**src/rtl/pipeline_debug_ctrl.sv**
```systemverilog
`default_nettype none
// ==========================================================================
// pipeline_debug_ctrl : program loader and run/step/drain sequencer for a pipeline
// Revision 1.0
// ==========================================================================
module pipeline_debug_ctrl #(
  parameter int                 NB_DATA      = 32,
  parameter int                 NB_ADDR      = 32,
  parameter int                 IMEM_WORDS   = 256,
  parameter int                 DRAIN_CYCLES = 4,
  parameter logic [NB_DATA-1:0] HALT_WORD    = NB_DATA'(32'hFFFFFFFF)
) (
  input  logic               i_clk,
  input  logic               i_reset,
  input  logic               i_cmd_valid,
  input  logic [2:0]         i_cmd,
  input  logic               i_byte_valid,
  input  logic [7:0]         i_byte,
  input  logic [NB_DATA-1:0] i_instruction,
  output logic               o_write_instruction_mem,
  output logic [NB_ADDR-1:0] o_instruction_mem_addr,
  output logic [NB_DATA-1:0] o_instruction_mem_data,
  output logic               o_halt,
  output logic [2:0]         o_state,
  output logic [31:0]        o_cycle_count,
  output logic               o_done,
  output logic               o_load_error
);

  localparam int C_NB_BYTES = NB_DATA / 8;
  localparam int C_BC_W     = (C_NB_BYTES > 1) ? $clog2(C_NB_BYTES) : 1;
  localparam int C_WI_W     = $clog2(IMEM_WORDS + 1);
  localparam int C_DC_W     = (DRAIN_CYCLES > 1) ? $clog2(DRAIN_CYCLES + 1) : 1;

  localparam logic [2:0] S_IDLE  = 3'd0;
  localparam logic [2:0] S_LOAD  = 3'd1;
  localparam logic [2:0] S_RUN   = 3'd2;
  localparam logic [2:0] S_STEP  = 3'd3;
  localparam logic [2:0] S_DRAIN = 3'd4;
  localparam logic [2:0] S_DONE  = 3'd5;

  logic [2:0]         r_state;
  logic [2:0]         w_next_state;
  logic [C_BC_W-1:0]  r_byte_cnt;
  logic [NB_DATA-1:0] r_asm;
  logic [C_WI_W-1:0]  r_word_idx;
  logic [C_DC_W-1:0]  r_drain_cnt;
  logic [NB_DATA-1:0] w_word;
  logic               w_word_done;
  logic               w_overflow;
  logic               w_cmd_load;
  logic               w_cmd_run;
  logic               w_cmd_step;
  logic               w_cmd_stop;
  logic               w_load_accept;

  assign w_cmd_load    = i_cmd_valid && (i_cmd == 3'd0);
  assign w_cmd_run     = i_cmd_valid && (i_cmd == 3'd1);
  assign w_cmd_step    = i_cmd_valid && (i_cmd == 3'd2);
  assign w_cmd_stop    = i_cmd_valid && (i_cmd == 3'd3);
  assign w_load_accept = w_cmd_load && ((r_state == S_IDLE) || (r_state == S_DONE));

  // Bytes arrive MSB-first, so each new byte shifts in at the bottom.
  assign w_word      = (r_asm << 8) | NB_DATA'(i_byte);
  assign w_word_done = (r_state == S_LOAD) && i_byte_valid &&
                       (r_byte_cnt == C_BC_W'(C_NB_BYTES - 1));
  assign w_overflow  = (r_word_idx == C_WI_W'(IMEM_WORDS));

  assign o_state = r_state;

  always_comb begin
    w_next_state = r_state;
    case (r_state)
      S_IDLE: begin
        if (w_cmd_load)      w_next_state = S_LOAD;
        else if (w_cmd_run)  w_next_state = S_RUN;
        else if (w_cmd_step) w_next_state = S_STEP;
      end
      S_LOAD: begin
        if (w_word_done && (w_overflow || (w_word == HALT_WORD)))
          w_next_state = S_IDLE;
      end
      S_RUN: begin
        if ((i_instruction == HALT_WORD) || w_cmd_stop) w_next_state = S_DRAIN;
      end
      S_STEP: begin
        w_next_state = (i_instruction == HALT_WORD) ? S_DRAIN : S_IDLE;
      end
      S_DRAIN: begin
        if (r_drain_cnt == C_DC_W'(DRAIN_CYCLES - 1)) w_next_state = S_DONE;
      end
      S_DONE: begin
        if (w_cmd_load) w_next_state = S_LOAD;
      end
      default: w_next_state = S_IDLE;
    endcase
  end

  always_ff @(posedge i_clk) begin
    if (i_reset) begin
      r_state                 <= S_IDLE;
      r_byte_cnt              <= '0;
      r_asm                   <= '0;
      r_word_idx              <= '0;
      r_drain_cnt             <= '0;
      o_write_instruction_mem <= 1'b0;
      o_instruction_mem_addr  <= '0;
      o_instruction_mem_data  <= '0;
      o_halt                  <= 1'b1;
      o_cycle_count           <= '0;
      o_done                  <= 1'b0;
      o_load_error            <= 1'b0;
    end else begin
      r_state                 <= w_next_state;
      // Outputs are derived from the next state so they line up with o_state.
      o_halt                  <= !((w_next_state == S_RUN) || (w_next_state == S_STEP));
      o_done                  <= (w_next_state == S_DONE);
      o_write_instruction_mem <= 1'b0;

      if (w_load_accept) begin
        o_cycle_count <= '0;
        o_load_error  <= 1'b0;
        r_byte_cnt    <= '0;
        r_asm         <= '0;
        r_word_idx    <= '0;
      end

      if ((r_state == S_RUN) || (r_state == S_STEP))
        o_cycle_count <= o_cycle_count + 32'd1;

      if ((r_state == S_LOAD) && i_byte_valid) begin
        if (w_word_done) begin
          r_byte_cnt <= '0;
          r_asm      <= '0;
          if (w_overflow) begin
            o_load_error <= 1'b1;
            r_word_idx   <= '0;
          end else begin
            o_write_instruction_mem <= 1'b1;
            o_instruction_mem_data  <= w_word;
            o_instruction_mem_addr  <= NB_ADDR'({r_word_idx, 2'b00});
            r_word_idx <= (w_word == HALT_WORD) ? '0 : r_word_idx + C_WI_W'(1);
          end
        end else begin
          r_asm      <= w_word;
          r_byte_cnt <= r_byte_cnt + C_BC_W'(1);
        end
      end

      if (r_state == S_DRAIN) r_drain_cnt <= r_drain_cnt + C_DC_W'(1);
      else                    r_drain_cnt <= '0;
    end
  end

endmodule
`default_nettype wire

```
**config.mk**
```make
export PLATFORM = ihp-sg13g2
export DESIGN_NAME = pipeline_debug_ctrl
export DESIGN_NICKNAME = d
export VERILOG_FILES = /design/src/rtl/pipeline_debug_ctrl.sv
export SDC_FILE = /design/constraint.sdc
export NUM_CORES = 1
export LEC_CHECK = 0
export BUFFER_PORTS_ARGS = -buffer_cell sg13g2_buf_2
export CAP_MARGIN = 25
export CELL_PAD_IN_SITES_DETAIL_PLACEMENT = 1
export CELL_PAD_IN_SITES_GLOBAL_PLACEMENT = 1
export CORE_ASPECT_RATIO = 0.5
export CORE_UTILIZATION = 25
export CTS_CLUSTER_DIAMETER = 80
export DETAILED_ROUTE_END_ITERATION = 8
export GPL_TIMING_DRIVEN = 0
export PLACE_DENSITY = 0.57
export SLEW_MARGIN = 20
export SYNTH_ARGS = -nofsm -noshare
export SYNTH_HDL_FRONTEND = slang
export SYNTH_SLANG_ARGS = --single-unit
```
**constraint.sdc**
```tcl
create_clock -name i_clk -period 1.5 [get_ports i_clk]
set_input_delay 0.225 -clock i_clk [delete_from_list [all_inputs] [get_ports i_clk]]
set_output_delay 0.225 -clock i_clk [all_outputs]
set_load 0.1 [all_outputs]
```
**ihp-sg13g2_excerpts/config.mk**
```make
# Excerpt of ihp-sg13g2/config.mk
# A value set with ?= is a default, which the design's own settings replace.
export DONT_USE_CELLS += \
sg13g2_lgcp_1 \
sg13g2_sighold \
sg13g2_slgcp_1 \
sg13g2_dfrbp_2
export IO_PLACER_V ?= Metal2
export IO_PLACER_H ?= Metal3
export CORE_MARGIN ?= 17.5
export PLACE_DENSITY ?= 0.65
export MIN_ROUTING_LAYER    ?= Metal2
export MAX_ROUTING_LAYER    ?= Metal5
```
**ihp-sg13g2_excerpts/tech.lef**
```lef
# Excerpt of ihp-sg13g2/lef/sg13g2_tech.lef
LAYER Metal1
  TYPE ROUTING ;
  DIRECTION HORIZONTAL ;
  PITCH 0.42 ;
  WIDTH 0.16 ;
END Metal1
LAYER Metal2
  TYPE ROUTING ;
  DIRECTION VERTICAL ;
  PITCH 0.48 ;
  WIDTH 0.20 ;
END Metal2
LAYER Metal3
  TYPE ROUTING ;
  DIRECTION HORIZONTAL ;
  PITCH 0.42 ;
  WIDTH 0.20 ;
END Metal3
LAYER Metal4
  TYPE ROUTING ;
  DIRECTION VERTICAL ;
  PITCH 0.48 ;
  WIDTH 0.20 ;
END Metal4
LAYER Metal5
  TYPE ROUTING ;
  DIRECTION HORIZONTAL ;
  PITCH 0.42 ;
  WIDTH 0.20 ;
END Metal5
# Excerpt of ihp-sg13g2/lef/sg13g2_stdcell.lef
SITE CoreSite
  CLASS CORE ;
  SIZE 0.48 BY 3.78 ;
END CoreSite
```
**ihp-sg13g2_excerpts/setRC.tcl**
```tcl
# Excerpt of ihp-sg13g2/setRC.tcl
# kohm/um and pF/um, for estimates until the routed wires are extracted.
set_layer_rc -layer Metal2 -resistance 2.53519E-03 -capacitance 1.69121E-04
set_layer_rc -layer Metal3 -resistance 1.54329E-03 -capacitance 1.82832E-04
set_layer_rc -layer Metal4 -resistance 6.31424E-04 -capacitance 1.66454E-04
set_layer_rc -layer Metal5 -resistance 6.84051E-04 -capacitance 8.57431E-05
set_wire_rc -signal -resistance 2.07259E-03 -capacitance 1.73072E-04
set_wire_rc -clock -resistance 2.48603E-03 -capacitance 1.44812E-04
```
**ihp-sg13g2_excerpts/cells.lib**
```liberty
/* An excerpt, not the whole library; the values are those that the flow read. Cells: for some kinds
   of gate, the type with the most total area after synthesis of the first run. Some cells of the
   worst setup path after layout of the first run are included. Some of that path's arcs have their
   delay table, with only the index points near the path's slews and loads. The other tables are
   samples, cut to their first index points. Everything else is left out. */
/* ihp-sg13g2/lib/sg13g2_stdcell_typ_1p20V_25C.lib */
library (sg13g2_stdcell_typ_1p20V_25C) {
  delay_model : table_lookup;
  capacitive_load_unit (1,pf);
  leakage_power_unit : "1pW";
  time_unit : "1ns";
  voltage_unit : "1V";
  nom_temperature : 25;
  nom_voltage : 1.2;
  operating_conditions (sg13g2_stdcell_typ_1p20V_25C) {
    process : 1;
    temperature : 25;
    voltage : 1.2;
  }
  lu_table_template (TIMING_DELAY_7x7ds1) {
    variable_1 : input_net_transition;
    variable_2 : total_output_net_capacitance;
  }
  power_lut_template (passive_POWER_7x1ds1) {
    variable_1 : input_transition_time;
  }
  cell (sg13g2_a21oi_1) {
    area : 9.072;
    cell_leakage_power : 114.477;
    pin (Y) {
      direction : "output";
      function : "!((A1*A2)+B1)";
      max_capacitance : 0.3;
      timing () {
        related_pin : "A1";
        timing_sense : negative_unate;
        timing_type : combinational;
        cell_rise (TIMING_DELAY_7x7ds1) {
          index_1 ("0.0186, 0.0966, 0.174");
          index_2 ("0.001, 0.0234");
          values ( \
            "0.0469102, 0.178703", \
            "0.0726478, 0.211162", \
            "0.0867366, 0.238452" \
          );
        }
      }
    }
    pin (A1) {
      direction : "input";
      capacitance : 0.00301392;
    }
    pin (A2) {
      direction : "input";
      capacitance : 0.00304949;
    }
    pin (B1) {
      direction : "input";
      capacitance : 0.00287829;
    }
  }
  cell (sg13g2_and2_2) {
    area : 10.8864;
    pin (X) {
      direction : "output";
      function : "(A*B)";
      max_capacitance : 0.6;
      timing () {
        related_pin : "A";
        timing_sense : positive_unate;
        timing_type : combinational;
        cell_rise (TIMING_DELAY_7x7ds1) {
          index_1 ("0.0186, 0.0966");
          index_2 ("0.001, 0.0468");
          values ( \
            "0.0820807, 0.159907", \
            "0.118442, 0.19711" \
          );
        }
      }
    }
    pin (A) {
      direction : "input";
      capacitance : 0.00253864;
    }
    pin (B) {
      direction : "input";
      capacitance : 0.00255322;
    }
  }
  cell (sg13g2_buf_1) {
    area : 7.2576;
    cell_leakage_power : 110.317;
    pin (X) {
      direction : "output";
      function : "A";
      max_capacitance : 0.3;
    }
    pin (A) {
      direction : "input";
      capacitance : 0.00226339;
    }
  }
  cell (sg13g2_buf_8) {
    area : 23.5872;
    pin (X) {
      direction : "output";
      function : "A";
      max_capacitance : 2.4;
      timing () {
        related_pin : "A";
        timing_sense : positive_unate;
        timing_type : combinational;
        cell_rise (TIMING_DELAY_7x7ds1) {
          index_1 ("0.0186, 0.0966");
          index_2 ("0.001, 0.1872, 0.312");
          values ( \
            "0.0558704, 0.128711, 0.172578", \
            "0.0936785, 0.167695, 0.211413" \
          );
        }
      }
    }
    pin (A) {
      direction : "input";
      capacitance : 0.00856578;
    }
  }
  cell (sg13g2_dfrbpq_1) {
    area : 48.9888;
    cell_leakage_power : 510.516;
    pin (Q) {
      direction : "output";
      function : "IQ";
      max_capacitance : 0.3;
    }
    pin (CLK) {
      direction : "input";
      capacitance : 0.00276968;
      internal_power () {
        rise_power (passive_POWER_7x1ds1) {
          index_1 ("0.0186, 0.0966, 0.174");
          values ( \
            "0.0110468, 0.0106605, 0.0106869" \
          );
        }
      }
    }
    pin (D) {
      direction : "input";
      capacitance : 0.00141962;
    }
    pin (RESET_B) {
      direction : "input";
      capacitance : 0.00508666;
    }
    ff (IQ,IQN) {
      clear : "RESET_B'";
      clocked_on : "CLK";
      next_state : "D";
    }
  }
  cell (sg13g2_dfrbpq_2) {
    area : 50.8032;
    pin (Q) {
      direction : "output";
      function : "IQ";
      max_capacitance : 0.6;
      timing () {
        related_pin : "CLK";
        timing_sense : non_unate;
        timing_type : rising_edge;
        cell_rise (TIMING_DELAY_7x7ds1) {
          index_1 ("0.0186, 0.0966, 0.174");
          index_2 ("0.001, 0.0468");
          values ( \
            "0.167479, 0.239245", \
            "0.205028, 0.276785", \
            "0.230715, 0.302456" \
          );
        }
      }
    }
    pin (CLK) {
      direction : "input";
      capacitance : 0.00277906;
    }
    pin (D) {
      direction : "input";
      capacitance : 0.00142328;
    }
    pin (RESET_B) {
      direction : "input";
      capacitance : 0.00513072;
    }
    ff (IQ,IQN) {
      clear : "RESET_B'";
      clocked_on : "CLK";
      next_state : "D";
    }
  }
  cell (sg13g2_nand2_1) {
    area : 7.2576;
    cell_leakage_power : 81.2456;
    pin (Y) {
      direction : "output";
      function : "!(A*B)";
      max_capacitance : 0.3;
      timing () {
        related_pin : "B";
        timing_sense : negative_unate;
        timing_type : combinational;
        cell_fall (TIMING_DELAY_7x7ds1) {
          index_1 ("0.0186, 0.0966");
          index_2 ("0.001, 0.0234");
          values ( \
            "0.0350609, 0.128175", \
            "0.0596944, 0.16506" \
          );
        }
      }
    }
    pin (A) {
      direction : "input";
      capacitance : 0.00288593;
    }
    pin (B) {
      direction : "input";
      capacitance : 0.00297812;
    }
  }
  cell (sg13g2_nor2_1) {
    area : 7.2576;
    cell_leakage_power : 82.9235;
    pin (Y) {
      direction : "output";
      function : "!(A+B)";
      max_capacitance : 0.3;
    }
    pin (A) {
      direction : "input";
      capacitance : 0.00304068;
    }
    pin (B) {
      direction : "input";
      capacitance : 0.00291906;
    }
  }
}
```
-- Use of the excerpt's cells after synthesis of the first run
- cells by type (library cell ; number ; area (um^2)):
    dfrbpq_1 ; 118 ; 5780.7
    nand2_1 ; 116 ; 841.9
    a21oi_1 ; 59 ; 535.2
    nor2_1 ; 62 ; 450.0
    buf_1 ; 42 ; 304.8
    buf_8 ; 12 ; 283.0
    other types (30) ; 250 ; 2725.9
    all cells ; 659 ; 10921.6

-- Cell delays on the worst setup path of the routed design of the first run
Loads are pin plus wire capacitance. Wire resistance can move a delay away from a plain table lookup.
- kind: register to register
- launch clock arrival: 0.2898 ns
- arc by arc (library cell ; arc ; edge in and out ; wire delay to the input (ns) ; input transition (ns) ; load (pF) ; arc delay (ns) ; output arrival (ns)):
    dfrbpq_2 ; CLK -> Q ; rise -> rise ; 0.0000 ; 0.0189 ; 0.0080 ; 0.1786 ; 0.4683
    buf_4 ; A -> X ; rise -> rise ; 0.0000 ; 0.0313 ; 0.0334 ; 0.1040 ; 0.5723
    and2_2 ; A -> X ; rise -> rise ; 0.0005 ; 0.0486 ; 0.0111 ; 0.1132 ; 0.6861
    and3_2 ; A -> X ; rise -> rise ; 0.0001 ; 0.0406 ; 0.0153 ; 0.1495 ; 0.8356
    buf_8 ; A -> X ; rise -> rise ; 0.0003 ; 0.0558 ; 0.0505 ; 0.0932 ; 0.9291
    and2_2 ; A -> X ; rise -> rise ; 0.0006 ; 0.0383 ; 0.0162 ; 0.1171 ; 1.0467
    buf_8 ; A -> X ; rise -> rise ; 0.0002 ; 0.0496 ; 0.0264 ; 0.0808 ; 1.1277
    buf_8 ; A -> X ; rise -> rise ; 0.0003 ; 0.0273 ; 0.0548 ; 0.0809 ; 1.2089
    buf_8 ; A -> X ; rise -> rise ; 0.0011 ; 0.0393 ; 0.0176 ; 0.0724 ; 1.2823
    buf_4 ; A -> X ; rise -> rise ; 0.0003 ; 0.0230 ; 0.0463 ; 0.1098 ; 1.3924
    nand2_1 ; B -> Y ; rise -> fall ; 0.0008 ; 0.0608 ; 0.0050 ; 0.0662 ; 1.4594
    a21oi_1 ; A1 -> Y ; fall -> rise ; 0.0001 ; 0.0509 ; 0.0061 ; 0.0879 ; 1.5474
- data arrival time: 1.5475 ns
- required time: 1.6558 ns
- slack: 0.1083 ns

==> results of run 1 <==
## power by group through the flow
stage | logic, W | registers, W | clock network, W
3_3_place_gp | 0.000458 | 0.00436 | 0
6_report | 0.000493 | 0.00433 | 0.00632
5_1_grt | 0.000539 | 0.00433 | 0.00658
2_1_floorplan | 0.000301 | 0.00439 | 0
3_5_place_dp | 0.000479 | 0.00436 | 0
4_1_cts | 0.000481 | 0.00433 | 0.00639
## cell families (layout without fill, tap and decap cells)
logic type,Yosys count,count (layout)
AOI/OAI and AO/OA,118,118
muxes,8,8
xor gates and xnor gates,9,9
DFF,118,118
buffers and inverters,79,302
other,2,141
and+or+nand+nor,325,325
## sequential cells by signal (all words and copies together) (netlist names), 2 cells and up
signal,cells
r_byte_cnt,2
r_word_idx,9
r_drain_cnt,3
o_instruction_mem_addr,9
o_instruction_mem_data,32
o_cycle_count,32
r_asm,24
o_state,3
## repair_timing
action	4_1_cts	5_1_grt
pin swaps	4	5
resized for setup	15	22
setup buffers	4	5
setup endpoints to repair	67	64
endpoints found under the hold margin	0	0
## through the flow
stage | utilization (%) | TNS (ns) | area [µm²]
floorplan | - | -0.0259 | 12000
global placement | 30.9 | 0 | 13100
detailed placement | 31.4 | -26.47 | 13300
CTS | 37.0 | 0 | 15700
global route | 37.3 | -0.00407 | 15800
finish | 37.3 | 0 | 15800
## per-layer routing
layer	up-vias	share of wire, %	global-route usage [%]	wire, µm
Metal5	-	0	0	0
Metal3	56	38	8.90	10800
Metal4	0	1.3	0	357
Metal1	2945	-	-	-
Metal2	2477	61	16.6	17100
## cell usage in the layout, fill, tap and decap left out, types with 4 or more instances in the layout
cell,count
buf_1,64
mux2_1,8
or4_1,4
nor2_1,62
nor4_2,5
and3_1,7
nand3_1,31
dfrbpq_2,13
buf_8,15
nand3b_1,7
dfrbpq_1,105
buf_4,15
inv_1,19
a21oi_1,56
nor4_1,6
nor2b_1,6
a21oi_2,5
tiehi,118
nand2_1,114
a22oi_1,30
tielo,23
buf_16,49
buf_2,140
nand2b_1,7
nand4_1,38
o21ai_1,25
and2_1,7
xor2_1,6
or2_1,10
nor2_2,5
## cell type report
type,count,area share (%)
inverters,9,0.310
multi-input cells,460,27.5
clock inverters,10,0.345
clock buffers,49,14.1
tie cells,141,6.48
plain buffers,68,4.98
flip-flops and latches,118,36.7
repair buffers,166,9.61
## worst register-to-register path: cells and delay by family, from the launching register on
kind                   cells  stage delay (ns)
buffers and inverters      6             0.53
AND/OR/NAND/NOR            4             0.45
flip-flops                 1             0.18
AO/OA/AOI/OAI              1             0.09
## final timing paths
| kind | start | end | slack (ns) |
|---|---|---|---|
| hold reg to reg | r_drain_cnt[0] | r_drain_cnt[0] | 0.29 |
| hold / removal | i_byte[2] | o_instruction_mem_data[2] | 0.13 |
| setup reg to reg | o_state[0] | o_instruction_mem_data[16] | 0.11 |
| setup / recovery | o_state[0] | o_instruction_mem_data[16] | 0.11 |
==> run metrics, run 1 <==
Sw Ratio=17.6%; pins over their fanout limit=1; Post-DRT Antenna Nets=0; clock sink count=118; GRT overflow=0; main combinational cell family by area after synthesis=simple AND/OR/NAND/NOR gates; synth cell count leaders=118 x dfrbpq_1, 116 x nand2_1, 62 x nor2_1; Syn. warnings=1; Site Rows=38; status=finished with violations; Tap Cells=0; Critical Path Max Stage Delay=0.18 ns; Final Critical Period=1.39 ns; Startpoint Class=flop; post-synthesis compound-gate area fraction=10.5%; Psw=0.00195 W; drt via density=5.37; CP Data Required Time=1.66 ns; register area share after synthesis=52.9%; crit path buf inv count=6; fmax=0.719 GHz; violated checks=max-fanout violations; Pwr Total=0.0111 W; Layout Skew=0.0110 ns; post-synthesis simple-gate area fraction=26.3%; cell-internal power=0.00918 W; Crit. End Element=flop; max cap viols=0; Synth Instances=659; worst skew pair latency=0.29 ns; Reg clk slew, reported paths=0.02 ns; Pre-antenna DRT Iters=4; via count=5,478; final hold violation count=0; DR DRC count=0; Leak=1680 nW; share of layout cells above drive strength 1=25.0%; worst hold path class=input port to flop; worst-margin pin slew=0.329 ns; main area contributors after synthesis=dfrbpq_1 53%, nand2_1 7.7%, a21oi_1 4.9%, nor2_1 4.1%, nand4_1 3.8%; fin. max-slew vios=0; Seq cells post-synth=118; Clk pwr share=56.7%; Worst R2R Path Depth=11; Sequential Power Share=38.9%; Comb power frac=4.4%; Die Y=183 µm; RSZ-0062 raised after global routing=yes; vias in the first global route=5,850; XOR/XNOR Fraction of Synth Area=1.20%; H-tree levels=5; Unique masters post-synth=36; initial antenna violation count=0; WL per Instance=27.6 µm; Crit path max-delay family=buffers and inverters; RD Place Congestion=0.473; Root Driver=buf_16; Hold Path Stages=3; core area=0.0424 mm²; HPWL Detailed=22,100 µm; GRT Util Overall=6.19%; pwr dens=705 mW/mm²; cell taking the most area after synthesis=dfrbpq_1; Non-Filler Instances=1,021; Crit path depth=11; cell with the most instances after synthesis=dfrbpq_1; Reg area=0.00580 mm²; DP Cell Count=955; Ports=150; Final Cycle Share=92.8%; Hold WS=0.130 ns; nets=1,060; Die Footprint=0.0604 mm²; Detailed Route WL=28,200 µm; TritonCTS clock tree=built; Port-buffer cells=125; critical path class=flop to flop; pre-CTS WS=-0.512 ns; # setup viols final=0; Critical Path Fanout Max=8; worst-path cell chain=buf_4 > and2_2 > and3_2 > buf_8 > and2_2 > buf_8 > buf_8 > buf_8 > buf_4 > nand2_1 > a21oi_1; Starting DRT DRC Count=248; largest net degree at the start of global routing=17; diodes inserted=0; footprint of the multi-input gates=0.00434 mm²; CP max stage cell=dfrbpq_2; Arrival @ worst endpoint=1.55 ns; CP dominant cell by count=buf_8; multiplexer share of the synthesized area=1.33%; Mean Syn Cell Area=16.6 µm²; effective utilization at floorplan=25.8%; Die Wd=331 µm; first-pass GRT wire length=43,000 µm; synthesized cell area=0.0109 mm²; post-layout worst setup margin=0.108 ns; CTS Buf Count=49; # hold bufs at CTS=0; Peak VDD IR=7760 µV; Max-slew headroom=86.9%; Post-synth top flop=dfrbpq_1; share of the synthesized area in the top cell type=52.9%; CTS max path bufs=3; Layout Area Growth over Synthesis=44.7%; Fillers=2,995
(Power assumes the default switching activity.)
==> run 2, diff against run 1 <==
- ABC_AREA: unset -> 1
- PLACE_DENSITY: 0.57 -> 0.58
==> run metrics, run 2 <==
status=finished with violations; violated checks=max-fanout violations, negative setup slack; HPWL Detailed=20,900 µm; Comb power frac=4.1%; share of layout cells above drive strength 1=25.9%; Leak=1520 nW; fin. max-slew vios=0; worst reg-to-reg setup slack=-0.48 ns; TritonCTS clock tree=built; Hold Path Stages=3; Detailed Route WL=28,200 µm; # setup viols final=19; Die Wd=322 µm; pins over their fanout limit=1; max cap viols=0; pwr dens=702 mW/mm²; GRT Util Overall=6.63%; Hold Path End=r_asm[5]; most common cell after layout, fill and taps aside=buf_2; vias in the first global route=6,089; worst-margin pin slew=0.312 ns; most frequent cells in the layout=149 x buf_2, 121 x buf_1, 118 x tiehi, 105 x dfrbpq_1, 94 x inv_1; Psw=0.00190 W; DP Cell Count=953; diodes inserted=0; nets=1,118; Final Cycle Share=132%; Clk pwr share=56.8%; Pre-antenna DRT Iters=4; Reg clk slew, reported paths=0.02 ns; Top Registers=o_cycle_count (32), o_instruction_mem_data (32), r_asm (24); Die Footprint=0.0573 mm²; Layout Skew=0.00326 ns; Peak VDD IR=20,100 µV; final core occ=39.4%; Tap Cells=0; Sw Ratio=17.2%; Max-slew headroom=87.6%; RSZ-0062 raised after global routing=yes; largest net degree at the start of global routing=17; Crit. End Element=flop; post-layout worst setup margin=-0.477 ns; cell taking the most area after synthesis=dfrbpq_1; Unique masters post-synth=28; GRT overflow=0; fmax=0.506 GHz; synth cell count leaders=118 x dfrbpq_1, 90 x inv_1, 81 x nand2_1; cell with the most instances after synthesis=dfrbpq_1; initial antenna violation count=0; worst skew pair latency=0.29 ns; Synth Instances=658; core area=0.0400 mm²; register area share after synthesis=56.3%; Post-synth top flop=dfrbpq_1; Root Driver=buf_16; clock sink count=118; H-tree levels=5; Critical Path Fanout Max=4; Syn. warnings=1; final hold violation count=0; via count=5,539; critical path class=flop to flop; worst hold path class=input port to flop; CP Data Required Time=1.66 ns; # hold bufs at CTS=0; CTS max path bufs=3; Startpoint Class=flop; Site Rows=37; RD Place Congestion=0.474; Critical R2R Capture=o_cycle_count[12]; Port-buffer cells=125; cell-internal power=0.00916 W; share of the synthesized area in the top cell type=56.3%; synthesized cell area=0.0103 mm²; Layout Area Growth over Synthesis=53.5%; reg-to-reg startpoint=o_cycle_count[7]; Seq cells post-synth=118; main area contributors after synthesis=dfrbpq_1 56%, a21oi_1 5.8%, nand2_1 5.7%, inv_1 4.8%, o21ai_1 4.3%; Sequential Power Share=39.1%; WL per Instance=26.1 µm; worst hold start=i_byte[5]; DR DRC count=0; drt via density=5.13; first-pass GRT wire length=43,800 µm; Ports=150; Non-Filler Instances=1,080; Worst R2R Path Depth=22; Starting DRT DRC Count=189; effective utilization at floorplan=25.7%; Die Y=178 µm; Arrival @ worst endpoint=2.14 ns; Post-DRT Antenna Nets=0; Final Critical Period=1.98 ns; Mean Syn Cell Area=15.6 µm²; CTS Buf Count=49
run 2: cell count changes after synthesis, moves of 16 or more:
cell / change
nand4_1: -16
inv_1: +81
o21ai_1: +24
nor3_1: +21
nand3_1: -17
nand2_1: -35
run 2: worst max path at each step:
| stage | endpoint | startpoint | cells past startpoint | slack (ns) |
|---|---|---|---|---|
| floorplan | o_cycle_count[29] | o_cycle_count[1] | 13 | -0.44 |
| global placement | o_cycle_count[29] | o_cycle_count[0] | 13 | -0.58 |
| detailed placement | o_cycle_count[29] | o_cycle_count[0] | 13 | -0.57 |
| CTS | o_cycle_count[28] | o_cycle_count[1] | 12 | -0.40 |
| global route | o_cycle_count[13] | o_cycle_count[7] | 21 | -0.64 |
| finish | o_cycle_count[12] | o_cycle_count[7] | 22 | -0.48 |
run 2: kinds of logic (layout without fill, tap and decap cells):
kind of cell,count (synthesis),after routing,synth area share (%)
AOI/OAI and AO/OA,162,162,15.6
xor gates and xnor gates,2,2,0.283
buffers and inverters,144,427,8.59
DFF,118,118,56.3
other,2,141,0.141
and+or+nand+nor,230,230,19.1
run 2: layout make-up:
type | count | area (µm²)
inverters | 90 | 504
repair buffers | 225 | 1970
clock buffers | 50 | 2230
tie cells | 141 | 1020
flip-flops and latches | 118 | 5800
fillers | 2855 | 24300
plain buffers | 52 | 388
multi-input cells | 394 | 3780
clock inverters | 10 | 54.4
run 2: repair_timing:
action | in CTS | in global routing
resized for setup | 27 | 54
setup buffers | 90 | 21
pin swaps | 24 | 31
setup endpoints to repair | 71 | 95
run 2: power by group through the flow:
stage / clock network, W / logic, W / registers [W]
2_1_floorplan: 0 / 0.000267 / 0.00438
3_3_place_gp: 0 / 0.000407 / 0.00435
3_5_place_dp: 0 / 0.000428 / 0.00435
4_1_cts: 0.00635 / 0.000441 / 0.00432
5_1_grt: 0.00654 / 0.000500 / 0.00432
6_report: 0.00628 / 0.000455 / 0.00432
run 2: per-layer routing:
layer   wire length [µm]  track usage, %
Metal5                 0               0
Metal2             17400            18.1
Metal3             10600            9.41
Metal4               166               0
run 2: critical path, stage by stage (launching register included):
cell and delay (ns):
dfrbpq_2 0.20, nand3_1 0.14, nor2_2 0.10, inv_1 0.07
nor3_2 0.11, buf_1 0.10, buf_1 0.07, buf_1 0.06
buf_1 0.06, buf_1 0.06, buf_1 0.06, buf_1 0.06
buf_1 0.06, buf_1 0.06, buf_1 0.07, buf_1 0.07
buf_1 0.07, buf_1 0.08, nand2_2 0.06, buf_2 0.09
nor2_2 0.07, nand2_2 0.06, a21oi_2 0.06
run 2: stage by stage:
stage	cell area (µm²)	TNS, ns	setup slack (ns)	hold WS, ns	power (W)
finish	15800	-6.83	-0.477	0.162	0.0111
global route	15800	-9.93	-0.643	0.150	0.0114
CTS	15700	-7.39	-0.401	0.137	0.0111
detailed placement	12700	-22.63	-0.573	0.260	0.00478
global placement	12500	-14.48	-0.580	0.256	0.00476
floorplan	11300	-3.81	-0.441	0.245	0.00464
==> run 3, diff against run 2 <==
- RECOVER_POWER: unset -> 50
==> run metrics, run 3 (synthesis gave the netlist of run 2 again) <==
Critical Path Fanout Max=4; largest net degree at the start of global routing=17; crit path launch=o_cycle_count[7]; Starting DRT DRC Count=188; violated checks=max-fanout violations, negative setup slack; worst-path cell chain=nand3_1 > nor2_2 > inv_1 > nor3_2 > buf_1 > buf_1 > buf_1 > buf_1 > buf_1 > buf_1 > buf_1 > buf_1 > buf_1 > buf_1 > buf_1 > buf_1 > buf_1 > nand2_2 > buf_2 > nor2_2 > nand2_2 > a21oi_2; nets=1,118; Worst R2R Path Depth=22; Tap Cells=0; pins over their fanout limit=1; critical path class=flop to flop; RD Place Congestion=0.474; Leak=1520 nW; worst setup path endpoint=o_cycle_count[12]; Critical Path Max Stage Delay=0.20 ns; CTS max path bufs=3; fmax=0.506 GHz; Max-slew headroom=81.7%; most common cell after layout, fill and taps aside=buf_1; post-layout worst setup margin=-0.476 ns; CTS Buf Count=49; Peak VDD IR=20,100 µV; most frequent cells in the layout=168 x buf_1, 118 x tiehi, 105 x dfrbpq_1, 102 x buf_2, 94 x inv_1; effective utilization at floorplan=25.7%; Crit path max-delay family=buffers and inverters; Fillers=2,877; Die Wd=322 µm; TritonCTS clock tree=built; worst-margin pin slew=0.458 ns; footprint of the multi-input gates=0.00378 mm²; Final Critical Period=1.98 ns; via count=5,535; Non-Filler Instances=1,080; worst hold path class=input port to flop; core area=0.0400 mm²; worst reg-to-reg setup slack=-0.48 ns; Detailed Route WL=28,100 µm; Port-buffer cells=125; Die Y=178 µm; Pre-antenna DRT Iters=4; final instance area=0.0157 mm²; reg-to-reg startpoint=o_cycle_count[7]; pre-CTS WS=-0.573 ns; Layout Area Growth over Synthesis=52.7%; Crit path depth=22; CP Data Required Time=1.66 ns; initial antenna violation count=0; Post-DRT Antenna Nets=0; # hold bufs at CTS=0; share of layout cells above drive strength 1=21.6%; WL per Instance=26.0 µm; H-tree levels=5; clock sink count=118; CP dominant cell by count=buf_1; Final Cycle Share=132%; GRT overflow=0; CP max stage cell=dfrbpq_2; Critical R2R Capture=o_cycle_count[12]; GRT Util Overall=6.63%; Reg clk slew, reported paths=0.02 ns; Root Driver=buf_16; Top Registers=o_cycle_count (32), o_instruction_mem_data (32), r_asm (24); # setup viols final=19; placed cell areas=0.0127 mm²; DP Cell Count=953; Site Rows=37; RSZ-0062 raised after global routing=yes; Crit. End Element=flop; Layout Skew=0.00339 ns; DR DRC count=0; vias in the first global route=6,089; crit path buf inv count=15; Arrival @ worst endpoint=2.14 ns; Reg area=0.00580 mm²; Ports=150; HPWL Detailed=20,900 µm; max cap viols=0; pwr dens=706 mW/mm²; Die Footprint=0.0573 mm²; Startpoint Class=flop; Pwr Total=0.0111 W; status=finished with violations; worst skew pair latency=0.29 ns; diodes inserted=0; first-pass GRT wire length=43,800 µm; final hold violation count=0; fin. max-slew vios=0; drt via density=5.13; final core occ=39.2%
## run 3: worst register-to-register path, delay by kind of cell (launching register included)
family,cells,stage delay (ns)
buffers and inverters,15,1.06
and+or+nand+nor,6,0.54
DFF,1,0.20
AOI/OAI and AO/OA,1,0.06
## run 3: worst min path at each step
stage,start,to,depth (start not counted)
after floorplan,r_drain_cnt[0],r_drain_cnt[0],1
after global placement,r_drain_cnt[0],r_drain_cnt[0],1
after detailed placement,r_drain_cnt[0],r_drain_cnt[0],1
after CTS,i_byte[5],r_asm[5],3
after global routing,i_byte[7],r_asm[7],3
final,i_byte[5],r_asm[5],3
## run 3: where the power goes
part / total (W) / switching, W / internal, W
registers: 0.00432 / 0.0000191 / 0.00430
logic: 0.000454 / 0.000346 / 0.000108
clock network: 0.00628 / 0.00154 / 0.00475
## run 3: area by class of cell
type / instances / area share (%)
sequential: 118 / 37.0
multi-input combinational: 394 / 24.1
clock buffer: 50 / 14.2
timing repair buffer: 225 / 12.0
tie: 141 / 6.53
inverter: 90 / 3.22
buffer: 52 / 2.48
clock inverter: 10 / 0.347
## run 3: what timing repair did
| item | 4_1_cts | 5_1_grt |
|---|---|---|
| setup buffers | 90 | 21 |
| endpoints found under the hold margin | 0 | 0 |
| pin swaps | 24 | 31 |
| endpoints found under the setup margin | 71 | 95 |
| gates resized for setup | 27 | 54 |
## run 3: routing by layer
metal | GRT usage [%] | routed length (µm)
Metal5 | 0 | 0
Metal4 | 0 | 253
Metal3 | 9.41 | 10500
Metal2 | 18.1 | 17300
## run 3: through the flow
step	hold slack, ns	setup TNS [ns]
3_3_place_gp	0.256	-14.48
2_1_floorplan	0.245	-3.81
5_1_grt	0.150	-9.93
6_report	0.162	-6.85
3_5_place_dp	0.260	-22.63
4_1_cts	0.137	-7.39
